==> src/rtl/uc_booth_pkg.sv <==
// uc_booth_pkg
//   Shared definitions for the Booth multiplier control unit.
//   - N_DEFAULT : default multiplier width / Booth iteration count
//   - state_t   : control FSM state encoding
package uc_booth_pkg;

  localparam int unsigned N_DEFAULT = 3;

  typedef enum logic [2:0] {
    IDLE  = 3'd0,
    LOAD  = 3'd1,
    EVAL  = 3'd2,
    SHIFT = 3'd3,
    DONE  = 3'd4
  } state_t;

endpackage

==> src/rtl/uc_booth_contador_iter.sv <==
// contador_iter
//   Booth iteration down-counter. Loads N, decrements on request and
//   saturates at 0.
//   Ports:
//     clk   - clock, rising edge
//     reset - asynchronous active-low reset (counter returns to N)
//     load  - reload the counter with N
//     dec   - decrement request (ignored at 0)
//     zero  - counter is 0, or reaches 0 with the decrement in flight
import uc_booth_pkg::*;

module contador_iter #(
  parameter int unsigned N = N_DEFAULT
) (
  input  logic clk,
  input  logic reset,
  input  logic load,
  input  logic dec,
  output logic zero
);

  localparam int unsigned W = (N < 1) ? 1 : $clog2(N + 1);
  localparam logic [W-1:0] INIT = W'(N);

  logic [W-1:0] count;

  always_ff @(posedge clk or negedge reset) begin
    if (!reset) begin
      count <= INIT;
    end else if (load) begin
      count <= INIT;
    end else if (dec && (count != '0)) begin
      count <= count - W'(1);
    end
  end

  // Looks ahead through the current decrement so the FSM can leave the
  // last shift cycle directly for DONE.
  assign zero = (count == '0) || (dec && (count == W'(1)));

endmodule

==> src/rtl/uc_booth.sv <==
// uc_booth
//   Control unit for a radix-2 Booth multiplier datapath (A:Q:Q-1, M).
//   Optional macro: UC_BOOTH_FASTSHIFT_EN -- in EVAL with {q0,qsub1} of
//   00/11 the shift is issued immediately and SHIFT is skipped.
//   Ports:
//     clk      - clock, rising edge
//     reset    - asynchronous active-low reset
//     start    - operation request, sampled only in IDLE
//     q0       - Q register LSB
//     qsub1    - Q-1 bit
//     CargaA   - load adder result into A
//     CargaQ   - load multiplier into Q
//     CargaM   - load multiplicand into M
//     clrA     - clear A and Q-1
//     desplaza - arithmetic right shift of A:Q:Q-1
//     resta    - adder mode (1 = A-M, 0 = A+M)
//     fin      - result valid in A:Q
import uc_booth_pkg::*;

module uc_booth #(
  parameter int unsigned N = N_DEFAULT
) (
  input  logic clk,
  input  logic reset,
  input  logic start,
  input  logic q0,
  input  logic qsub1,
  output logic CargaA,
  output logic CargaQ,
  output logic CargaM,
  output logic clrA,
  output logic desplaza,
  output logic resta,
  output logic fin
);

  state_t state, next;
  logic   cnt_zero;

  contador_iter #(.N(N)) u_cnt (
    .clk  (clk),
    .reset(reset),
    .load (state == LOAD),
    .dec  (desplaza),
    .zero (cnt_zero)
  );

  always_ff @(posedge clk or negedge reset) begin
    if (!reset) state <= IDLE;
    else        state <= next;
  end

  // Output decode kept apart from next-state logic: next-state depends on
  // cnt_zero, which in turn depends on desplaza.
  always_comb begin
    CargaA   = 1'b0;
    CargaQ   = 1'b0;
    CargaM   = 1'b0;
    clrA     = 1'b0;
    desplaza = 1'b0;
    resta    = 1'b0;
    fin      = 1'b0;
    case (state)
      LOAD: begin
        CargaQ = 1'b1;
        CargaM = 1'b1;
        clrA   = 1'b1;
      end
      EVAL: begin
        case ({q0, qsub1})
          2'b01:   CargaA = 1'b1;
          2'b10: begin
            CargaA = 1'b1;
            resta  = 1'b1;
          end
          default: begin
`ifdef UC_BOOTH_FASTSHIFT_EN
            desplaza = 1'b1;
`endif
          end
        endcase
      end
      SHIFT:   desplaza = 1'b1;
      DONE:    fin      = 1'b1;
      default: ;
    endcase
  end

  always_comb begin
    next = state;
    case (state)
      IDLE: if (start) next = LOAD;
      LOAD: next = EVAL;
      EVAL: begin
`ifdef UC_BOOTH_FASTSHIFT_EN
        if (q0 == qsub1) next = cnt_zero ? DONE : EVAL;
        else             next = SHIFT;
`else
        next = SHIFT;
`endif
      end
      SHIFT: next = cnt_zero ? DONE : EVAL;
      DONE:  if (!start) next = IDLE;
      default: next = IDLE;
    endcase
  end

endmodule

==> config.mk <==
export PLATFORM = asap7
export DESIGN_NAME = uc_booth
export DESIGN_NICKNAME = d
export VERILOG_FILES = /design/src/rtl/uc_booth_pkg.sv /design/src/rtl/uc_booth_contador_iter.sv /design/src/rtl/uc_booth.sv
export SDC_FILE = /design/constraint.sdc
export NUM_CORES = 1
export LEC_CHECK = 0
export BUFFER_PORTS_ARGS = -buffer_cell BUFx2_ASAP7_75t_R
export CAP_MARGIN = 15
export CORE_AREA = 1 1 5.1 5.3
export CORNER = BC
export CTS_CLUSTER_SIZE = 10
export DETAILED_ROUTE_END_ITERATION = 8
export DIE_AREA = 0 0 6.1 6.3
export MAX_ROUTING_LAYER = M5
export SYNTH_ARGS = -nofsm -noshare
export SYNTH_HDL_FRONTEND = slang
export SYNTH_HIERARCHICAL = 1
export SYNTH_MINIMUM_KEEP_SIZE = 0
export SYNTH_SLANG_ARGS = --single-unit
==> constraint.sdc <==
# times in ps, capacitances in fF
create_clock -name clk -period 260 [get_ports clk]
set_clock_uncertainty 20 [all_clocks]
set_input_delay 39 -clock clk [delete_from_list [all_inputs] [get_ports clk]]
set_output_delay 39 -clock clk [all_outputs]
set_load 1 [all_outputs]
* Yosys cells after proc, flatten, opt, wreduce, memory -nomap -nowiden
Cells that the tools add are included.
Word-level totals: output and inout bits 7, flip-flop bits (word level) 5
Cells by class: muxes and demuxes 13, eq/ne operators 9, reductions and logical operators 9, add/subtract/negate cells 1
Operator list (number):
- $pmux W3 S5 | 1
- $mux W3 | 3
- $mux W1 | 7
- $eq A3 B2 Y1 const B | 2
- $eq A2 B1 Y1 const B | 2
- $mux W2 | 2
- $ne A2 B2 Y1 const B | 2
- $reduce_bool A2 Y1 | 2
- $eq A3 B1 Y1 const B | 1
- $eq A3 B3 Y1 const B | 1
- $logic_not A3 Y1 | 1
- $eq A2 B2 Y1 const B | 1
- $logic_and A1 B1 Y1 | 2
- $logic_not A2 Y1 | 1
- $reduce_and A2 Y1 | 1
- $reduce_or A2 Y1 | 1
- $sub A2 B1 Y2 const B | 1
- $logic_or A1 B1 Y1 | 1

* Depth between registers and ports, before layout
depth after elaboration 6, gate-level depth with buffers 7, depth with buffers taken out 7

* By module
The synthesis kept the hierarchy.
By module, submodules not included:
- uc_booth | area an instance 2.887 sq um, cells an instance 22, instances 1
- contador_iter | area an instance 1.560 sq um, cells an instance 10, instances 1

* Least setup slack after synthesis
No wires, ideal clock.
kind register to register, start point register state[0], end point register state[1], data arrival time 170.1 ps, clock period less this slack 196.1 ps, path slack 63.9 ps, setup time 6.0 ps, cell stages (with the launch flop) 8, cells stage by stage DFFASRHQNx1 > INVx1 > AND3x1 > NOR2x1 > NOR2x1 > INVx1 > OR3x1 > OA211x2
Between the ends: cells in the longest elaborated chain, start to end 6, elaborated cells between the ends (all ways) 13, classes of those cells eq/ne (6); mux (3); reduce/logical (4)
RTL lines:
- from (decl) | line uc_booth.sv:37 | state_t state, next;
- from (signal assigned) | line uc_booth.sv:50 | else state <= next;
- $eq A3 B2 Y1 | line uc_booth.sv:63 | case (state)
- $mux W1 | line uc_booth.sv:63
- via desplaza | line uc_booth.sv:32 | output logic desplaza,
- $logic_and A1 B1 Y1 | line uc_booth_contador_iter.sv:39 | assign zero = (count == '0) || (dec && (count == W'(1)));
- $logic_or A1 B1 Y1 | line uc_booth_contador_iter.sv:39
- via cnt_zero | line uc_booth.sv:38 | logic cnt_zero;
- $mux W3 | line uc_booth.sv:102 | SHIFT: next = cnt_zero ? DONE : EVAL;
- $pmux W3 S5 | line uc_booth.sv:91 | case (state)
The timed path passes the listed nets, and every way through them passes these cells. A chain may end at the register's enable or synchronous reset.

* Worst setup path in the final report
start point register state[0], end point output port CargaQ
Between the ends: cells in the longest elaborated chain, start to end 2
RTL lines:
- $eq A3 B1 Y1 | line uc_booth.sv:63
- $mux W1 | line uc_booth.sv:63
- to (decl) | line uc_booth.sv:29 | output logic CargaQ,
No other way between the ends.

==> flow_summary.ini <==
[cts]
cts_buffers = 3
cts.sinks = 5
clk_pin_slew_worst_paths_ps = 9
cts_max_level = 1
cts_setup_buffers = 0
clock_path_buffers = 2
clk_latency_ps = 26
cts_tree = built
root_buffer = BUFx2

[floorplanning]
io-pin-count = 12
fp-row-count = 15
start_util_pct = 27.1
die_w_um = 6.10
die_h_um = 6.30
die-area_um2 = 38.4
core_um2 = 16.4

[synthesis]
synthCells = 32
yosysWarnings = 33
synth_fa_ha_area_share_pct = 0
seq_area_frac_synth_pct = 42.6
synthSimpleGateAreaFrac_pct = 25.2
netlist-cell-type-count = 18
synth-compound-area-share_pct = 15.4
syn_area_per_cell_um2 = 0.139
synth_comb_area_leader = simple AND/OR/NAND/NOR gates
ys_ff_latch = 5
synthXorXnorAreaFrac_pct = 3.93
syn_area_um2 = 4.45

[critical_path]
endpoint_kind = output port
slowest_stage = DFFASRHQNx1
worst-path-buf-inv = 2
cpLargestDelayFamily = flip-flops
crit_required_ps = 201
cp.arrival_ps = 151
critical_path_class = register to output port
crit_path_start_kind = register
crit_fanout = 6
slowest_delay_ps = 54
crit_path_cell_trace = INVx1 -> AND3x1 -> BUFx2

[timing]
tns_ps = 0
timing.slew.headroom_pct = 85.3
hold_viol = 0
fmax_ghz = 4.76
rsz0062_at_grt = no
slew_violations = 0
setup_viol = 0
fin_crit_ps = 210
worstMarginPinSlew_ps = 47.0
period_share_pct = 80.7

[final_layout]
drive_above_1_share_pct = 52.9
fillerInstances = 94
fin_area_um2 = 6.62
final_common_cell = BUFx2
antennaDiodeCount = 0
most-common-layout-cells = 18 x BUFx2, 5 x INVx1, 5 x DFFASRHQNx1, 5 x TIEHIx1
nets = 57
area_growth_pct = 48.8

[route]
ant_nets = 0
viasPerCell = 4.33
drt_iter0_drc = 7
vias = 351
drtPass1Iterations = 2
routed_wl_um = 79
post_drt_wl_per_cell_um = 0.975
drc = 0

[grt]
grt_pass1_wl_um = 133
grt_pass1_vias = 331
grt_remaining_overflow = 0
grt_max_degree = 9
grtUsageTotal_pct = 3.84

[placement]
placed_cell_area_um2 = 6.11
dp_hpwl_um = 64
gp_congestion = 0.502
portBuffers = 11

[power]
p_switching_mw = 0.0780
p_int_mw = 0.127
p_per_area_mw_per_mm2 = 31000
ir_worst_vdd_mv = 5.71
swShare_pct = 38.0
power.share.clock_pct = 15.4
combPwrFrac_pct = 49.5
sequentialPowerShare_pct = 35.1
power_leakage_nw = 3.00

[status]
status = complete, no violations

[worst_hold_path]
hold_path_class = input port to register

[flow_run]
cap_violations = 0
==> logic make-up after synthesis <==
| group | Yosys count |
|---|---|
| other cells | 2 |
| compound gates | 5 |
| simple gates | 10 |
| flops | 5 |
| xor+xnor | 1 |
| buf+inv | 9 |
==> metrics by stage <==
step | util (%) | hold slack, ps | setup slack (ps) | power (mW) | cells
6_report | 40.4 | 9.10 | 50.1 | 0.205 | 81
5_1_grt | 40.4 | 8.87 | 45.1 | 0.213 | 81
2_1_floorplan | - | -6.79 | 63.9 | 0.152 | 35
4_1_cts | 40.4 | 8.85 | 50.5 | 0.206 | 81
3_3_place_gp | 37.2 | 17.8 | 57.4 | 0.173 | 74
3_5_place_dp | 37.2 | 18.5 | 56.8 | 0.173 | 74
==> metal layers <==
metal  vias up  wire (um)  GRT usage [%]
M1         134          -              -
M2         191         31           6.40
M3          19         33           4.64
M4           7          8           1.72
M5           0          5           2.07
M6           0          0              -
M7           -          0              -
==> cell type report <==
class / instances / area [um^2] / area share, %
Clock buffer: 4 / 0.292 / 4.41
Inverter: 7 / 0.335 / 5.07
Tap cell: 30 / 0.875 / 13.2
Tie cell: 5 / 0.219 / 3.30
Sequential cell: 5 / 1.90 / 28.6
Timing Repair Buffer: 14 / 1.02 / 15.4
Multi-Input combinational cell: 16 / 1.98 / 30.0
==> cell usage after synthesis (all sizes together) <==
cell / count / area (um^2)
AND4: 2 / 0.219
TIEHI: 2 / 0.0875
INV: 7 / 0.335
BUF: 2 / 0.146
OAI21: 1 / 0.117
NOR2: 2 / 0.175
OR3: 1 / 0.0875
XOR2: 1 / 0.175
OA211: 2 / 0.233
AND2: 1 / 0.146
AND3: 3 / 0.379
AO21: 1 / 0.102
AND5: 1 / 0.117
AO211: 1 / 0.233
DFFASRHQN: 5 / 1.90
==> final timing paths <==
| check | depth (start not counted) | slack [ps] | startpoint | end |
|---|---|---|---|---|
| setup / recovery | 3 | 50 | state[0]$_DFFE_PN0P_ | CargaQ |
| hold / removal | 2 | 9 | start | state[2]$_DFFE_PN0P_ |
| setup reg to reg | 7 | 54 | state[0]$_DFFE_PN0P_ | state[1]$_DFFE_PN0P_ |
| hold reg to reg | 1 | 19 | u_cnt/count[1]$_DFFE_PN1P_ | u_cnt/count[1]$_DFFE_PN1P_ |
| max in group asynchronous | 4 | 181 | reset | state[0]$_DFFE_PN0P_ |
| min in group asynchronous | 3 | 12 | reset | u_cnt/count[0]$_DFFE_PN1P_ |
==> registers in the layout, summed over array words and instances, names as in the netlist <==
signal,count
u_cnt/count,2
state,3
==> worst register-to-register path: stages, from the launching register on <==
cell and delay (ps):
DFFASRHQNx1 54, INVx1 21, AND3x1 29, NOR2x1 14, NOR2x1 12, INVx1 7
OR3x1 20, OA211x2 25
==> power by group through the flow <==
stage | sequential (mW) | combinational (mW) | clock [mW]
2_1_floorplan | 0.0698 | 0.0823 | 0
4_1_cts | 0.0718 | 0.102 | 0.0322
3_3_place_gp | 0.0725 | 0.100 | 0
3_5_place_dp | 0.0724 | 0.101 | 0
6_report | 0.0720 | 0.102 | 0.0316
5_1_grt | 0.0734 | 0.106 | 0.0333
==> what timing repair did <==
item | 4_1_cts | 5_1_grt
endpoints found under the hold margin | 5 | 0
resized for setup | 0 | 0
hold buffers | 3 | 0
setup endpoints to repair | 0 | 0
Note: power is estimated with default switching activity, not from simulation.
